<file path="src/rtl/latency_meter_mc.sv">
// Multi-channel interrupt latency meter: raises per-channel IRQs round-robin,
// times irq->ack and ack->SPI start, and streams a result frame per channel.

module latency_meter_deb #(
    parameter int   DEB_LEN = 10,
    parameter logic RST_VAL = 1'b0
) (
    input  logic clk,
    input  logic rst,
    input  logic raw,
    output logic deb
);

    logic [DEB_LEN-1:0] pipe;

    // Output only moves once the older pipe bits agree; mixed history holds it.
    always_ff @(posedge clk or posedge rst) begin
        if (rst) begin
            pipe <= {DEB_LEN{RST_VAL}};
            deb  <= RST_VAL;
        end else begin
            pipe <= {pipe[DEB_LEN-2:0], raw};
            if (&pipe[DEB_LEN-1:1]) begin
                deb <= 1'b1;
            end else if (~|pipe[DEB_LEN-1:1]) begin
                deb <= 1'b0;
            end
        end
    end

endmodule

module latency_meter_mc #(
    parameter int N_CH    = 4,
    parameter int CNT_W   = 32,
    parameter int PERIOD  = 500000,
    parameter int DEB_LEN = 10
) (
    input  logic            clk,
    input  logic            rst,
    input  logic            sck,
    input  logic            ssel,
    input  logic [N_CH-1:0] int_ack,
    input  logic            byte_done,
    input  logic            clr_max,
    output logic [N_CH-1:0] irq,
    output logic [7:0]      tx_byte,
    output logic [3:0]      cur_ch,
    output logic [2:0]      state_o,
    output logic            sat
);

    localparam int NB    = CNT_W / 8;
    localparam int FLEN  = 1 + 3 * NB;
    localparam int IDX_W = 5;
    localparam int PER_W = $clog2(PERIOD + 1);

    typedef enum logic [2:0] {
        ARM  = 3'd0,
        IDLE = 3'd1,
        ACK  = 3'd2,
        SPIW = 3'd3,
        SEND = 3'd4
    } state_t;

    state_t              state;
    state_t              state_n;
    logic                sck_deb;
    logic                ssel_deb;
    logic [N_CH-1:0]     ack_deb;
    logic [PER_W-1:0]    period_cnt;
    logic [CNT_W-1:0]    ack_lat;
    logic [CNT_W-1:0]    spi_lat;
    logic [CNT_W-1:0]    max_r [N_CH];
    logic [IDX_W-1:0]    idx;
    logic                ack_cur;
    logic                spi_go;
    logic                period_hit;
    logic                frame_end;
    logic [CNT_W-1:0]    max_cur;
    logic [N_CH-1:0]     irq_set;
    logic [8*FLEN-1:0]   frame;
    logic [7:0]          tx_next;

    latency_meter_deb #(.DEB_LEN(DEB_LEN), .RST_VAL(1'b0)) u_deb_sck (
        .clk (clk),
        .rst (rst),
        .raw (sck),
        .deb (sck_deb)
    );

    latency_meter_deb #(.DEB_LEN(DEB_LEN), .RST_VAL(1'b1)) u_deb_ssel (
        .clk (clk),
        .rst (rst),
        .raw (ssel),
        .deb (ssel_deb)
    );

    for (genvar g = 0; g < N_CH; g++) begin : g_ack
        latency_meter_deb #(.DEB_LEN(DEB_LEN), .RST_VAL(1'b1)) u_deb_ack (
            .clk (clk),
            .rst (rst),
            .raw (int_ack[g]),
            .deb (ack_deb[g])
        );
    end

    // Per-channel selections are decoded by comparison so cur_ch never indexes past N_CH.
    always_comb begin
        ack_cur = 1'b0;
        max_cur = '0;
        irq_set = '0;
        for (int k = 0; k < N_CH; k++) begin
            if (cur_ch == 4'(k)) begin
                ack_cur    = ack_deb[k];
                max_cur    = max_r[k];
                irq_set[k] = 1'b1;
            end
        end
    end

    assign spi_go     = ~ssel_deb & sck_deb;
    assign period_hit = (period_cnt >= PER_W'(PERIOD));
    assign frame_end  = (idx >= IDX_W'(FLEN + 1));
    assign frame      = {max_cur, spi_lat, ack_lat, 4'hA, cur_ch};
    assign state_o    = state;

    always_comb begin
        tx_next = 8'h00;
        for (int k = 0; k < FLEN; k++) begin
            if (idx == IDX_W'(k)) begin
                tx_next = frame[8*k +: 8];
            end
        end
    end

    always_ff @(posedge clk or posedge rst) begin
        if (rst) begin
            state <= ARM;
        end else begin
            state <= state_n;
        end
    end

    always_comb begin
        state_n = state;
        case (state)
            ARM:     if (byte_done)  state_n = IDLE;
            IDLE:    if (period_hit) state_n = ACK;
            ACK:     if (ack_cur)    state_n = SPIW;
            SPIW:    if (spi_go)     state_n = SEND;
            SEND:    if (frame_end)  state_n = IDLE;
            default:                 state_n = ARM;
        endcase
    end

    // ack_lat is corrected on exit so the reported value excludes most of the debounce lag.
    always_ff @(posedge clk or posedge rst) begin
        if (rst) begin
            period_cnt <= '0;
            ack_lat    <= '0;
            spi_lat    <= '0;
            idx        <= '0;
            irq        <= '0;
            tx_byte    <= 8'h00;
            cur_ch     <= 4'd0;
            sat        <= 1'b0;
            for (int k = 0; k < N_CH; k++) begin
                max_r[k] <= '0;
            end
        end else begin
            case (state)
                IDLE: begin
                    if (period_hit) begin
                        irq        <= irq_set;
                        ack_lat    <= '0;
                        period_cnt <= '0;
                    end else if (!ack_cur) begin
                        period_cnt <= period_cnt + PER_W'(1);
                    end
                end
                ACK: begin
                    if (ack_cur) begin
                        ack_lat <= (ack_lat > CNT_W'(DEB_LEN - 1)) ?
                                   ack_lat - CNT_W'(DEB_LEN - 1) : '0;
                        spi_lat <= '0;
                        irq     <= '0;
                    end else if (!(&ack_lat)) begin
                        ack_lat <= ack_lat + CNT_W'(1);
                    end
                end
                SPIW: begin
                    if (spi_go) begin
                        tx_byte <= frame[7:0];
                        idx     <= IDX_W'(1);
                        for (int k = 0; k < N_CH; k++) begin
                            if (cur_ch == 4'(k) && ack_lat > max_r[k]) begin
                                max_r[k] <= ack_lat;
                            end
                        end
                    end else if (!(&spi_lat)) begin
                        spi_lat <= spi_lat + CNT_W'(1);
                    end
                end
                SEND: begin
                    if (frame_end) begin
                        idx    <= '0;
                        cur_ch <= (cur_ch == 4'(N_CH - 1)) ? 4'd0 : cur_ch + 4'd1;
                    end else if (byte_done) begin
                        tx_byte <= tx_next;
                        idx     <= idx + IDX_W'(1);
                    end
                end
                default: ;
            endcase

            if ((state == ACK && &ack_lat) || (state == SPIW && &spi_lat)) begin
                sat <= 1'b1;
            end

            if (clr_max) begin
                for (int k = 0; k < N_CH; k++) begin
                    max_r[k] <= '0;
                end
            end
        end
    end

endmodule

</file>
<file path="config.mk">
export PLATFORM = ihp-sg13g2
export DESIGN_NAME = latency_meter_mc
export DESIGN_NICKNAME = d
export VERILOG_FILES = /design/src/rtl/latency_meter_mc.sv
export SDC_FILE = /design/constraint.sdc
export NUM_CORES = 1
export LEC_CHECK = 0
export BUFFER_PORTS_ARGS = -buffer_cell sg13g2_buf_2
export CAP_MARGIN = 10
export CORE_MARGIN = 17
export CORE_UTILIZATION = 57
export DETAILED_ROUTE_END_ITERATION = 12
export PLACE_DENSITY_LB_ADDON = 0.15
export SLEW_MARGIN = 40
export SYNTH_ARGS = -nofsm -noshare
export SYNTH_HDL_FRONTEND = slang
export SYNTH_HIERARCHICAL = 1
export SYNTH_SLANG_ARGS = --single-unit
</file>
<file path="constraint.sdc">
create_clock -name clk -period 6 [get_ports clk]
set_input_delay 1.8 -clock clk [delete_from_list [all_inputs] [get_ports clk]]
set_output_delay 1.8 -clock clk [all_outputs]
set_load 0.02 [all_outputs]
</file>
# Yosys cells after proc, flatten, opt, wreduce, memory -nomap -nowiden
# Cells that the tools add are included.
[word_totals] regBits=302 out_inout_bits=20 wordCells=195
[op_classes] n_addsub=6 order_cmp=7 n_eq_ne=37 n_mux=73 bitwise=2 n_reduce_logical=45
[ops] cell="32-bit 2-to-1 mux" n=15
[ops] cell="128-bit 2-to-1 mux" n=3
[ops] cell="32-bit > comparator" n=4
[ops] cell="8-bit 2-to-1 mux" n=16
[ops] cell="32-bit case mux with 2 select lines" n=2
[ops] cell="32-bit by 1-bit adder with 32-bit output, second input constant" n=2
[ops] cell="32-bit AND reduction" n=2
[ops] cell="9-bit AND reduction" n=6
[ops] cell="9-bit OR reduction" n=6
[ops] cell="19-bit 2-to-1 mux" n=2
[ops] cell="32-bit by 4-bit > comparator with 1-bit output, second input constant" n=1
[ops] cell="32-bit by 4-bit subtractor with 32-bit output, second input constant" n=1
[ops] cell="5-bit by 4-bit equality test with 1-bit output, second input constant" n=5
[ops] cell="3-bit AND reduction" n=7
[ops] cell="5-bit by 3-bit equality test with 1-bit output, second input constant" n=4
[ops] cell="1-bit 2-to-1 mux" n=20
[ops] cell="19-bit by 1-bit adder with 19-bit output, second input constant" n=1
[ops] cell="19-bit >= comparator, second input constant" n=1
[ops] cell="2-bit != test, second input constant" n=9
[ops] cell="2-bit nonzero test" n=9
[ops] cell="8-bit case mux with 2 select lines" n=1
[ops] cell="3-bit 2-to-1 mux" n=5
[ops] cell="5-bit 2-to-1 mux" n=3
[ops] cell="3-bit case mux with 5 select lines" n=1
[ops] cell="other kinds (25)" n=44

# Longest topological paths before layout
# Gate-level depths: netlist of run 1.
[logic_depth] word_depth=17 depth_mapped=14

# By module
# The synthesis of run 1 kept the hierarchy.
[by_module_without_submodules] mod="latency_meter_mc" instances=1 cells_each=2223 area_each_um2=32402.6 seq_area_each_um2=11512.4
[by_module_without_submodules] mod="latency_meter_deb at g_ack[0].u_deb_ack ..." instances=5 cells_each=21 area_each_um2=651.4 seq_area_each_um2=538.9
[by_module_without_submodules] mod="latency_meter_deb at u_deb_sck" instances=1 cells_each=20 area_each_um2=645.9 seq_area_each_um2=538.9

# Worst setup path before layout of run 1
# No wires, ideal clock.
[synth_path] kind="input to register" start="input byte_done" end="register tx_byte[0]" t_arrival_ps=2533 path_slack_ps=3350 path_stages=7 n_path_buf=3 path_cell_list="buf_1 nand2_1 a21o_1 buf_1 buf_1 a221oi_1 a21o_1"
[synth_between] elab_chain_len=2
[synth_rtl] item="from (decl)" line_no="44" source="input logic byte_done,"
[synth_rtl] item="2-bit != test (no line)"
[synth_rtl] item="4-bit AND reduction (no line)"
[synth_rtl] item="to (signal assigned)" line_no="194" source="tx_byte <= frame[7:0];"
[synth_rtl] item="to (signal assigned)" line_no="210" source="tx_byte <= tx_next;"
[synth_rtl] item="to (decl)" line_no="47" source="output logic [7:0] tx_byte,"
# No other way between the ends.
# A chain may end at the register's enable or synchronous reset.

# Worst setup path after layout of run 1
[layout_path] start="register ack_lat[2]" end="register max_r[98] (netlist bit)"
[layout_between] elab_chain_len=4 elab_cells_between_ends=8 classes_between="1 x order compare; 4 x mux; 3 x reduce/logical"
[layout_rtl] item="from (decl)" line_no="72" source="logic [CNT_W-1:0] ack_lat;"
[layout_rtl] item="from (signal assigned)" line_no="184" source="ack_lat <= (ack_lat > CNT_W'(DEB_LEN - 1)) ?"
[layout_rtl] item="from (signal assigned)" line_no="189" source="ack_lat <= ack_lat + CNT_W'(1);"
[layout_rtl] item="32-bit > comparator / 32-bit 2-to-1 mux (equally long branches)" line_no="197" source="if (cur_ch == 4'(k) && ack_lat > max_r[k]) begin"
[layout_rtl] item="1-bit logical AND / 128-bit 2-to-1 mux (equally long branches)" line_no="197, 193"
[layout_rtl] item="2-bit nonzero test (no line) / 128-bit 2-to-1 mux (equally long branches)"
[layout_rtl] item="3-bit AND reduction (no line) / 128-bit 2-to-1 mux (equally long branches)"
[layout_rtl] item="to (signal, indexed assignment)" line_no="198" source="max_r[k] <= ack_lat;"
[layout_rtl] item="to (decl)" line_no="74" source="logic [CNT_W-1:0] max_r [N_CH];"
# Several ways; a longest one is shown, not always the timed one. The select of a mux whose other input is x is not followed.

==> results of run 1 <==
-- layer usage --
layer	vias up	track usage, %
Metal5	-	0
Metal4	33	1.07
Metal3	819	20.7
Metal2	8243	30.5
Metal1	8344	-
-- per-stage QoR --
stage	power (uW)	hold slack [ps]	setup slack, ps	instance area, um^2	std cells
floorplan	2870	184	17.5	36300	2348
global placement	2870	185	2710	34800	2309
detailed placement	2870	184	2650	34800	2309
CTS	4540	189	2940	36900	2359
global route	4630	196	2760	36900	2359
finish	4540	191	2940	36900	2359
-- sequential cells by signal, indices dropped and copies added (netlist names), 4 cells and up --
signal / count
max_r: 128
g_ack.u_deb_ack/pipe: 40
ack_lat: 32
spi_lat: 32
period_cnt: 19
u_deb_sck/pipe: 10
u_deb_ssel/pipe: 10
tx_byte: 8
cur_ch: 4
g_ack.u_deb_ack/deb: 4
idx: 4
irq: 4
-- cell families (layout without fill, tap and decap cells) --
group	count (synthesis)	after routing	synth area share (%)
and+or+nand+nor	898	898	22.9
AOI/OAI and AO/OA	517	517	14.4
buffers and inverters	397	408	10.9
DFF	301	301	40.6
muxes	145	145	7.52
xor gates and xnor gates	90	90	3.60
-- where the power goes --
| group | switching [uW] | internal (uW) |
|---|---|---|
| Clock | 602 | 1090 |
| Combinational | 57.2 | 29.1 |
| Sequential | 22.1 | 2740 |
-- layout by cell type, fill, tap and decap left out, drive strengths merged --
cell type,instances
buf,303
dfrbpq,301
o21ai,213
nor2b,181
nor2,162
mux2,140
nand2,127
a21oi,122
a22oi,116
inv,105
nand2b,95
nand3,84
nor4,59
nand4,58
xor2,57
nor3,44
a221oi,36
xnor2,33
a21o,30
and2,25
nand3b,16
and4,12
or2,12
and3,9
or3,8
or4,6
mux4,5
-- worst paths after layout --
check	slack [ps]	end
worst min-delay path	190	g_ack[0].u_deb_ack/pipe[1]$_DFF_PP1_
worst max-delay path	2940	max_r[98]$_DFFE_PP0P_
worst min register to register	190	g_ack[0].u_deb_ack/pipe[1]$_DFF_PP1_
min in group asynchronous	1810	g_ack[3].u_deb_ack/deb$_DFFE_PP1P_
max in group asynchronous	3020	period_cnt[13]$_DFFE_PP0P_
worst max register to register	2940	max_r[98]$_DFFE_PP0P_
-- final cells by class --
| cell class | instances | area [um^2] | area share, % |
|---|---|---|---|
| Clock buffer | 50 | 2050 | 5.56 |
| Sequential cell | 301 | 14700 | 40.0 |
| Timing Repair Buffer | 253 | 1890 | 5.12 |
| Multi-Input combinational cell | 1650 | 17600 | 47.8 |
| Inverter | 105 | 577 | 1.56 |
-- critical path, delay by kind of cell (launching register included) --
family / cells / cell delay (ps)
AND/OR/NAND/NOR: 1 / 120
buffers and inverters: 4 / 1140
multiplexers: 1 / 240
flip-flops: 1 / 190
AO/OA/AOI/OAI: 5 / 1240
==> impl_metrics.env, run 1 <==
export IMPL_status="finished clean"
export IMPL_postRouteAntennaNets=0
export IMPL_top_layer_used="Metal5"
export IMPL_die_w_um=286
export IMPL_ys_ff_latch=301
export IMPL_syn_nets=2358
export IMPL_cts_resized=0
export IMPL_grt_pass1_wl_um=123000
export IMPL_die_h_um=286
export IMPL_criticalPathCategory="register to register"
export IMPL_port_buffers=29
export IMPL_hold_depth=0
export IMPL_hold_class="register to register"
export IMPL_final_hold_violation_count=0
export IMPL_cts_hold_buf=0
export IMPL_row_count=66
export IMPL_rr_worst_depth=11
export IMPL_crit_reg2reg_launch="ack_lat[2]$_DFFE_PP0P_"
export IMPL_start_kind="register"
export IMPL_fillers=3360
export IMPL_power_density_nw_per_um2=123
export IMPL_yosysUniqueCellTypes=38
export IMPL_wl_per_cell_um=34.4
export IMPL_period_share_pct=51.0
export IMPL_path_cells="buf_1 > inv_1 > a221oi_1 > nor3_1 > o21ai_1 > a221oi_1 > o21ai_1 > o21ai_1 > buf_1 > buf_1 > mux2_1"
export IMPL_fin_crit_ps=3060
export IMPL_worst_path_max_delay_cell="o21ai_1"
export IMPL_post_route_util_pct=58.7
export IMPL_wl_metal4_um=6050
export IMPL_clk_pin_slew_worst_paths_ps=30
export IMPL_min_from="g_ack[0].u_deb_ack/pipe[0]$_DFF_PP1_"
export IMPL_irDropWorstVdd_mv=3.12
export IMPL_firstDrtPassIters=5
export IMPL_cts_tree="done"
export IMPL_maxCapViolCount=0
export IMPL_drtIter0Drc=1533
export IMPL_antenna_found_initial=0
export IMPL_max_slew_margin_pct=61.7
export IMPL_place_hpwl_um=63600
export IMPL_ys_flop_type="dfrbpq_1"
export IMPL_num_io_pins=30
export IMPL_nNetsFinal=2368
export IMPL_syn_cell_area_um2=36300
export IMPL_wl_um=81100
export IMPL_area_growth_pct=1.55
export IMPL_required_ps=6200
export IMPL_gp_congestion=0.543
export IMPL_drc=0
export IMPL_nWellTaps=0
export IMPL_cts_root_buf="buf_8"
export IMPL_die_area_um2=82000
export IMPL_critPathMaxStageDelay_ps=610
export IMPL_max_freq_mhz=327
export IMPL_synth_area_top_cells="dfrbpq_1 (41%), mux2_1 (7.0%), o21ai_1 (5.3%), nor2b_1 (4.5%), a22oi_1 (3.5%)"
export IMPL_crit_arrival_ps=3260
export IMPL_core_area_um2=62900
export IMPL_finalClockSkew_ps=21.0
export IMPL_grt_overflow=0
export IMPL_startpoint="ack_lat[2]$_DFFE_PP0P_"
export IMPL_insertion_delay_ps=330
export IMPL_syn_inst=2348
export IMPL_drive_gt1_share_pct=5.09
export IMPL_grt_pass1_vias=16700
export IMPL_worstMarginPinSlew_ps=961
export IMPL_synth_top_cell_by_area="dfrbpq_1"
export IMPL_antennaDiodeCount=0
export IMPL_yosysTopAreaCellShare_pct=40.6
export IMPL_worst_path_max_fanout=8
export IMPL_synth_most_common_cell="dfrbpq_1"
export IMPL_yosysSeqAreaShare_pct=40.6
export IMPL_vias_per_cell=7.39
export IMPL_finalSetupTns_ps=0
export IMPL_wl_metal3_um=36500
export IMPL_initial_core_util_pct=57.8
export IMPL_setup_viol=0
export IMPL_slew_viol_final=0
export IMPL_h_tree_depth=3
export IMPL_cts_buffers_inserted=47
export IMPL_grt_max_degree=9
export IMPL_rsz0062_at_grt="false"
export IMPL_numClockSinks=301
export IMPL_drt_metal2_wl_um=38300
export IMPL_vias=17400
export IMPL_drv_fanout=0
export IMPL_clockBufferDepth=3
export IMPL_grt_use_total_pct=12.8
export IMPL_postCtsSetupRepairBufs=0
export IMPL_syn_area_per_cell_um2=15.5
export IMPL_synth_commonest_cells="dfrbpq_1 (301), o21ai_1 (213), nor2b_1 (181)"
export IMPL_worst_setup_path_end_kind="register"
export IMPL_yosysWarnings=9
export IMPL_leakage_uw=1.82
(Power assumes the default switching activity.)
==> run 2: changes to the inputs <==
Settings changed: ABC_AREA set to 1, CORE_UTILIZATION 57 to 60.
Clock period 6 ns to 3.1 ns, I/O delays scaled along.
==> run 2 against run 1 <==
Wire length is 9.9% lower; via count decreased by 1.3%; global-route usage rose by 0.29 points; clock skew increased by 3.6 ps; first-iteration DRC count fell by 6.7%; core utilization up 6.2 points; register-to-register slack lost 2800 ps; fmax grew 3.2%; worst setup slack worse by 2800 ps; clock power rose by 93%; critical path type unchanged; critical endpoint is now ack_lat[31]$_DFFE_PP0P_; largest power group unchanged.
==> impl_metrics.env, run 2 <==
export IMPL_grt_pass1_vias=16100
export IMPL_crit_reg2reg_launch="ack_lat[2]$_DFFE_PP0P_"
export IMPL_die_area_um2=71200
export IMPL_finalClockSkew_ps=24.7
export IMPL_rr_endpoint="ack_lat[31]$_DFFE_PP0P_"
export IMPL_wl_metal4_um=7050
export IMPL_final_hold_violation_count=0
export IMPL_grt_use_total_pct=13.1
export IMPL_min_to="g_ack[2].u_deb_ack/pipe[1]$_DFF_PP1_"
export IMPL_grt_max_degree=9
export IMPL_initial_core_util_pct=60.7
export IMPL_port_buffers=29
export IMPL_largest_register="max_r"
export IMPL_top_layer_used="Metal5"
export IMPL_yosysSeqAreaShare_pct=45.4
export IMPL_insertion_delay_ps=330
export IMPL_synth_commonest_cells="nand2_1 (409), inv_1 (318), dfrbpq_1 (301)"
export IMPL_whs_ps=191
export IMPL_worst_path_max_fanout=8
export IMPL_antenna_found_initial=0
export IMPL_rsz0062_at_grt="true"
export IMPL_num_io_pins=30
export IMPL_numClockSinks=301
export IMPL_ys_flop_type="dfrbpq_1"
export IMPL_nWellTaps=0
export IMPL_row_count=61
export IMPL_leakage_uw=1.35
export IMPL_irDropWorstVdd_mv=11.2
export IMPL_register_area_um2=14700
export IMPL_crit_arrival_ps=3170
export IMPL_gp_congestion=0.577
export IMPL_multi_input_area_um2=14200
export IMPL_post_route_util_pct=64.9
export IMPL_synth_most_common_cell="nand2_1"
export IMPL_syn_area_per_cell_um2=13.7
export IMPL_maxCapViolCount=0
export IMPL_clockBufferDepth=3
export IMPL_area_growth_pct=6.85
export IMPL_yosysTopAreaCellShare_pct=45.4
export IMPL_antennaDiodeCount=0
export IMPL_cts_root_buf="buf_8"
export IMPL_vias=17200
export IMPL_crit_path_frequent_cell="nand4_1"
export IMPL_die_w_um=267
export IMPL_crit_family="simple AND/OR/NAND/NOR gates"
export IMPL_start_kind="register"
export IMPL_fin_crit_ps=2960
export IMPL_critPathMaxStageDelay_ps=220
export IMPL_syn_cell_area_um2=32500
export IMPL_largest_reg_flops=128
export IMPL_cts_buffers_inserted=47
export IMPL_slew_viol_final=0
export IMPL_wl_um=73100
export IMPL_grt_overflow=0
export IMPL_nNetsFinal=2527
export IMPL_wl_per_cell_um=29.0
export IMPL_ys_ff_latch=301
export IMPL_clk_pin_slew_worst_paths_ps=30
export IMPL_min_from="g_ack[2].u_deb_ack/pipe[0]$_DFF_PP1_"
export IMPL_firstDrtPassIters=5
export IMPL_required_ps=3310
export IMPL_worst_setup_path_end_kind="register"
export IMPL_h_tree_depth=3
export IMPL_status="finished clean"
export IMPL_wl_metal3_um=32400
export IMPL_max_freq_mhz=337
export IMPL_cts_tree="done"
export IMPL_drtIter0Drc=1430
export IMPL_synth_area_top_cells="dfrbpq_1 (45%), nand2_1 (9.1%), o21ai_1 (7.0%), inv_1 (5.3%), nor2_1 (5.2%)"
export IMPL_period_share_pct=95.6
export IMPL_drive_gt1_share_pct=8.38
export IMPL_postRouteAntennaNets=0
export IMPL_drt_metal2_wl_um=33500
export IMPL_hold_class="register to register"
export IMPL_top_regs="max_r (128), g_ack.u_deb_ack/pipe (40)"
export IMPL_place_hpwl_um=57300
export IMPL_r2r_slack_ps=140
export IMPL_fillers=2775
export IMPL_rr_worst_depth=18
export IMPL_setup_viol=0
export IMPL_final_common_cell="nand2_1"
export IMPL_vias_per_cell=6.84
export IMPL_core_area_um2=53600
export IMPL_path_cells="buf_1 > inv_2 > nor3_2 > nand4_1 > nor3_2 > nand4_1 > nor3_1 > nand4_1 > buf_2 > nor3_2 > nand4_1 > nor3_1 > nand3_1 > nor3_1 > nand2_1 > o21ai_1 > nand3_1 > nand2_2"
export IMPL_drc=0
export IMPL_die_h_um=267
export IMPL_syn_inst=2380
export IMPL_power_density_nw_per_um2=353
export IMPL_criticalPathCategory="register to register"
export IMPL_layout_common_cells="nand2_1 (408), inv_1 (317), dfrbpq_1 (301)"
export IMPL_hold_depth=0
export IMPL_drv_fanout=0
export IMPL_yosysWarnings=9
export IMPL_worst_path_max_delay_cell="nand4_1"
export IMPL_yosysUniqueCellTypes=35
export IMPL_grt_pass1_wl_um=111000
export IMPL_worstMarginPinSlew_ps=571
export IMPL_synth_top_cell_by_area="dfrbpq_1"
export IMPL_path_buf_inv=3
export IMPL_max_slew_margin_pct=77.2
export IMPL_cts_hold_buf=0
export IMPL_syn_nets=2390
## run 2: per-stage QoR
stage / power (uW) / setup TNS [ps] / worst slack, ps / instances / instance area [um^2]
floorplan: 8180 / 0 / 624 / 2380 / 32500
global placement: 8830 / 0 / 240 / 2453 / 32500
detailed placement: 8900 / 0 / 68.6 / 2453 / 32500
CTS: 12100 / 0 / 45.5 / 2503 / 34600
global route: 12700 / -1400 / -97.6 / 2518 / 34700
finish: 12300 / 0 / 136 / 2518 / 34700
## run 2: final cells by class
| cell class | count | share of cell area (%) |
|---|---|---|
| clock buffer | 50 | 5.90 |
| timing repair buffer | 252 | 5.67 |
| sequential | 301 | 42.4 |
| multi-input combinational | 1588 | 40.8 |
| inverter | 327 | 5.20 |
## run 2: cell families after synthesis
logic type      after synthesis  synth area share [%]
simple gates               1031                  26.7
compound gates              547                  16.4
buf+inv                     491                  11.1
flops                       301                  45.4
xor+xnor                     10                 0.447
## run 2: worst max path at each step
stage	start	to	slack, ps	cells after the start
global route	spi_lat[0]$_DFFE_PP0P_	spi_lat[17]$_DFFE_PP0P_	-100	21
CTS	spi_lat[0]$_DFFE_PP0P_	spi_lat[9]$_DFFE_PP0P_	50	20
floorplan	spi_lat[0]$_DFFE_PP0P_	spi_lat[2]$_DFFE_PP0P_	620	26
detailed placement	spi_lat[0]$_DFFE_PP0P_	spi_lat[9]$_DFFE_PP0P_	70	20
global placement	spi_lat[0]$_DFFE_PP0P_	spi_lat[2]$_DFFE_PP0P_	240	20
finish	ack_lat[2]$_DFFE_PP0P_	ack_lat[31]$_DFFE_PP0P_	140	18
## run 2: metal layers
| layer | global-route usage (%) | vias to the layer above |
|---|---|---|
| Metal1 | - | 8337 |
| Metal2 | 31.5 | 7858 |
| Metal5 | 0 | - |
| Metal4 | 1.39 | 34 |
| Metal3 | 20.7 | 986 |
## run 2: power breakdown
part	switching, uW	total (uW)	internal (uW)
Sequential	115	5650	5540
Clock	1150	3260	2100
Combinational	2240	3340	1100
Total	3510	12300	8740
## run 2: timing repair
item / 4_1_cts / 5_1_grt
setup buffers: 0 / 15
resized for setup: 0 / 15
endpoints found under the hold margin: 0 / 0
endpoints found under the setup margin: 0 / 59
==> run 3: changes to the inputs <==
Settings changed: CTS_CLUSTER_SIZE set to 4, REMOVE_ABC_BUFFERS set to 1.
==> run 3 against run 2 <==
The run now ends with fanout limit, setup timing unresolved; register-to-register slack got worse by 240 ps; design area grew 7.1%; fmax shrank 7.5%; clock skew fell by 13 ps; combinational power is essentially flat; via count is 3.2% higher; final cell count up 2.7%; critical path type unchanged.
==> impl_metrics.env, run 3 (synthesized netlist as in run 2, its figures left out) <==
export IMPL_max_freq_mhz=312
export IMPL_criticalPathCategory="register to register"
export IMPL_critPathMaxStageDelay_ps=240
export IMPL_worstMarginPinSlew_ps=508
export IMPL_drtIter0Drc=1291
export IMPL_period_share_pct=103
export IMPL_fin_crit_ps=3210
export IMPL_irDropWorstVdd_mv=16.9
export IMPL_grt_overflow=0
export IMPL_worst_path_max_delay_cell="nand4_1"
export IMPL_max_slew_margin_pct=79.7
export IMPL_grt_max_degree=17
export IMPL_numClockSinks=301
export IMPL_vias_per_cell=6.87
export IMPL_crit_path_frequent_cell="buf_1"
export IMPL_num_io_pins=30
export IMPL_hold_class="register to register"
export IMPL_maxCapViolCount=0
export IMPL_row_count=61
export IMPL_start_kind="register"
export IMPL_die_h_um=267
export IMPL_setup_viol=2
export IMPL_place_hpwl_um=57500
export IMPL_nWellTaps=0
export IMPL_clockBufferDepth=3
export IMPL_antenna_found_initial=0
export IMPL_drc=0
export IMPL_h_tree_depth=4
export IMPL_largest_reg_flops=128
export IMPL_post_route_util_pct=69.4
export IMPL_grt_pass1_vias=16600
export IMPL_cts_tree="done"
export IMPL_firstDrtPassIters=5
export IMPL_clk_pin_slew_worst_paths_ps=20
export IMPL_gp_congestion=0.542
export IMPL_crit_family="buffers and inverters"
export IMPL_fillers=2524
export IMPL_wl_um=76800
export IMPL_port_buffers=29
export IMPL_area_growth_pct=14.4
export IMPL_antennaDiodeCount=0
export IMPL_finalSetupTns_ps=-116
export IMPL_whs_ps=192
export IMPL_leakage_uw=1.28
export IMPL_cts_root_buf="buf_8"
export IMPL_die_area_um2=71200
export IMPL_slew_viol_final=0
export IMPL_layout_common_cells="nand2_1 (408), inv_1 (319), dfrbpq_1 (299)"
export IMPL_postRouteAntennaNets=0
export IMPL_drv_fanout=1
export IMPL_drive_gt1_share_pct=9.90
export IMPL_nNetsFinal=2592
export IMPL_register_area_um2=14700
export IMPL_insertion_delay_ps=400
export IMPL_initial_core_util_pct=60.7
export IMPL_worst_setup_path_end_kind="register"
export IMPL_power_density_nw_per_um2=407
export IMPL_wl_per_cell_um=29.7
export IMPL_die_w_um=267
export IMPL_final_hold_violation_count=0
export IMPL_required_ps=3370
export IMPL_grt_use_total_pct=13.7
export IMPL_core_area_um2=53600
export IMPL_grt_pass1_wl_um=116000
export IMPL_violations="fanout limit, setup timing"
export IMPL_cts_buffers_inserted=93
export IMPL_largest_register="max_r"
export IMPL_r2r_slack_ps=-110
export IMPL_vias=17800
export IMPL_setup_ws_ps=-105
export IMPL_multi_input_area_um2=14200
export IMPL_top_regs="max_r (128), g_ack.u_deb_ack/pipe (40)"
export IMPL_worst_path_max_fanout=5
export IMPL_status="complete, but fails checks"
export IMPL_final_common_cell="nand2_1"
export IMPL_crit_arrival_ps=3480
export IMPL_finalClockSkew_ps=11.2
export IMPL_path_buf_inv=24
## run 3: worst reg2reg max path: cells and delay by family, from the launching register on
| kind | cells | stage delay (ps) |
|---|---|---|
| simple gates | 8 | 1040 |
| compound gates | 1 | 80 |
| buf+inv | 24 | 1730 |
| flops | 1 | 210 |
## run 3: power breakdown
| group | internal, uW | switching (uW) | total (uW) |
|---|---|---|---|
| sequential | 5550 | 128 | 5680 |
| clock | 4500 | 1650 | 6150 |
| combinational | 1090 | 2220 | 3310 |
| total | 11100 | 4000 | 15100 |
## run 3: cell type report
class,instances,share of cell area [%]
multi-input cells,1588,38.1
inverters,327,4.84
repair buffers,271,5.61
clock buffers,97,11.8
clock inverters,2,0.0341
flip-flops and latches,301,39.7
## run 3: what timing repair did
item | 4_1_cts | 5_1_grt
resized for setup | 0 | 9
endpoints found under the setup margin | 0 | 61
hold buffers | 0 | 0
setup buffers | 0 | 34
## run 3: stage by stage
| stage | cells | total power [uW] | worst slack, ps | cell area (um^2) |
|---|---|---|---|---|
| detailed placement | 2453 | 8860 | 158 | 32500 |
| global route | 2586 | 15600 | -266 | 37200 |
| floorplan | 2216 | 7810 | -2010 | 30700 |
| finish | 2586 | 15100 | -105 | 37200 |
| CTS | 2552 | 15000 | 128 | 36900 |
| global placement | 2453 | 8790 | 289 | 32500 |
## run 3: metal layers
layer   wire [um]  global-route usage, %
Metal2      35300                   33.8
Metal3      33000                   21.2
Metal4       8200                   1.46
Metal5        358                      0
## run 3: final timing paths
check / from / endpoint / cells past startpoint
worst max-delay path: spi_lat[0]$_DFFE_PP0P_ / spi_lat[13]$_DFFE_PP0P_ / 33
worst min-delay path: u_deb_sck/pipe[0]$_DFF_PP0_ / u_deb_sck/pipe[1]$_DFF_PP0_ / 0
worst max register to register: spi_lat[0]$_DFFE_PP0P_ / spi_lat[13]$_DFFE_PP0P_ / 33
worst min register to register: u_deb_sck/pipe[0]$_DFF_PP0_ / u_deb_sck/pipe[1]$_DFF_PP0_ / 0
max in group asynchronous: rst / sat$_DFFE_PP0P_ / 5
min in group asynchronous: rst / u_deb_ssel/pipe[0]$_DFF_PP1_ / 2
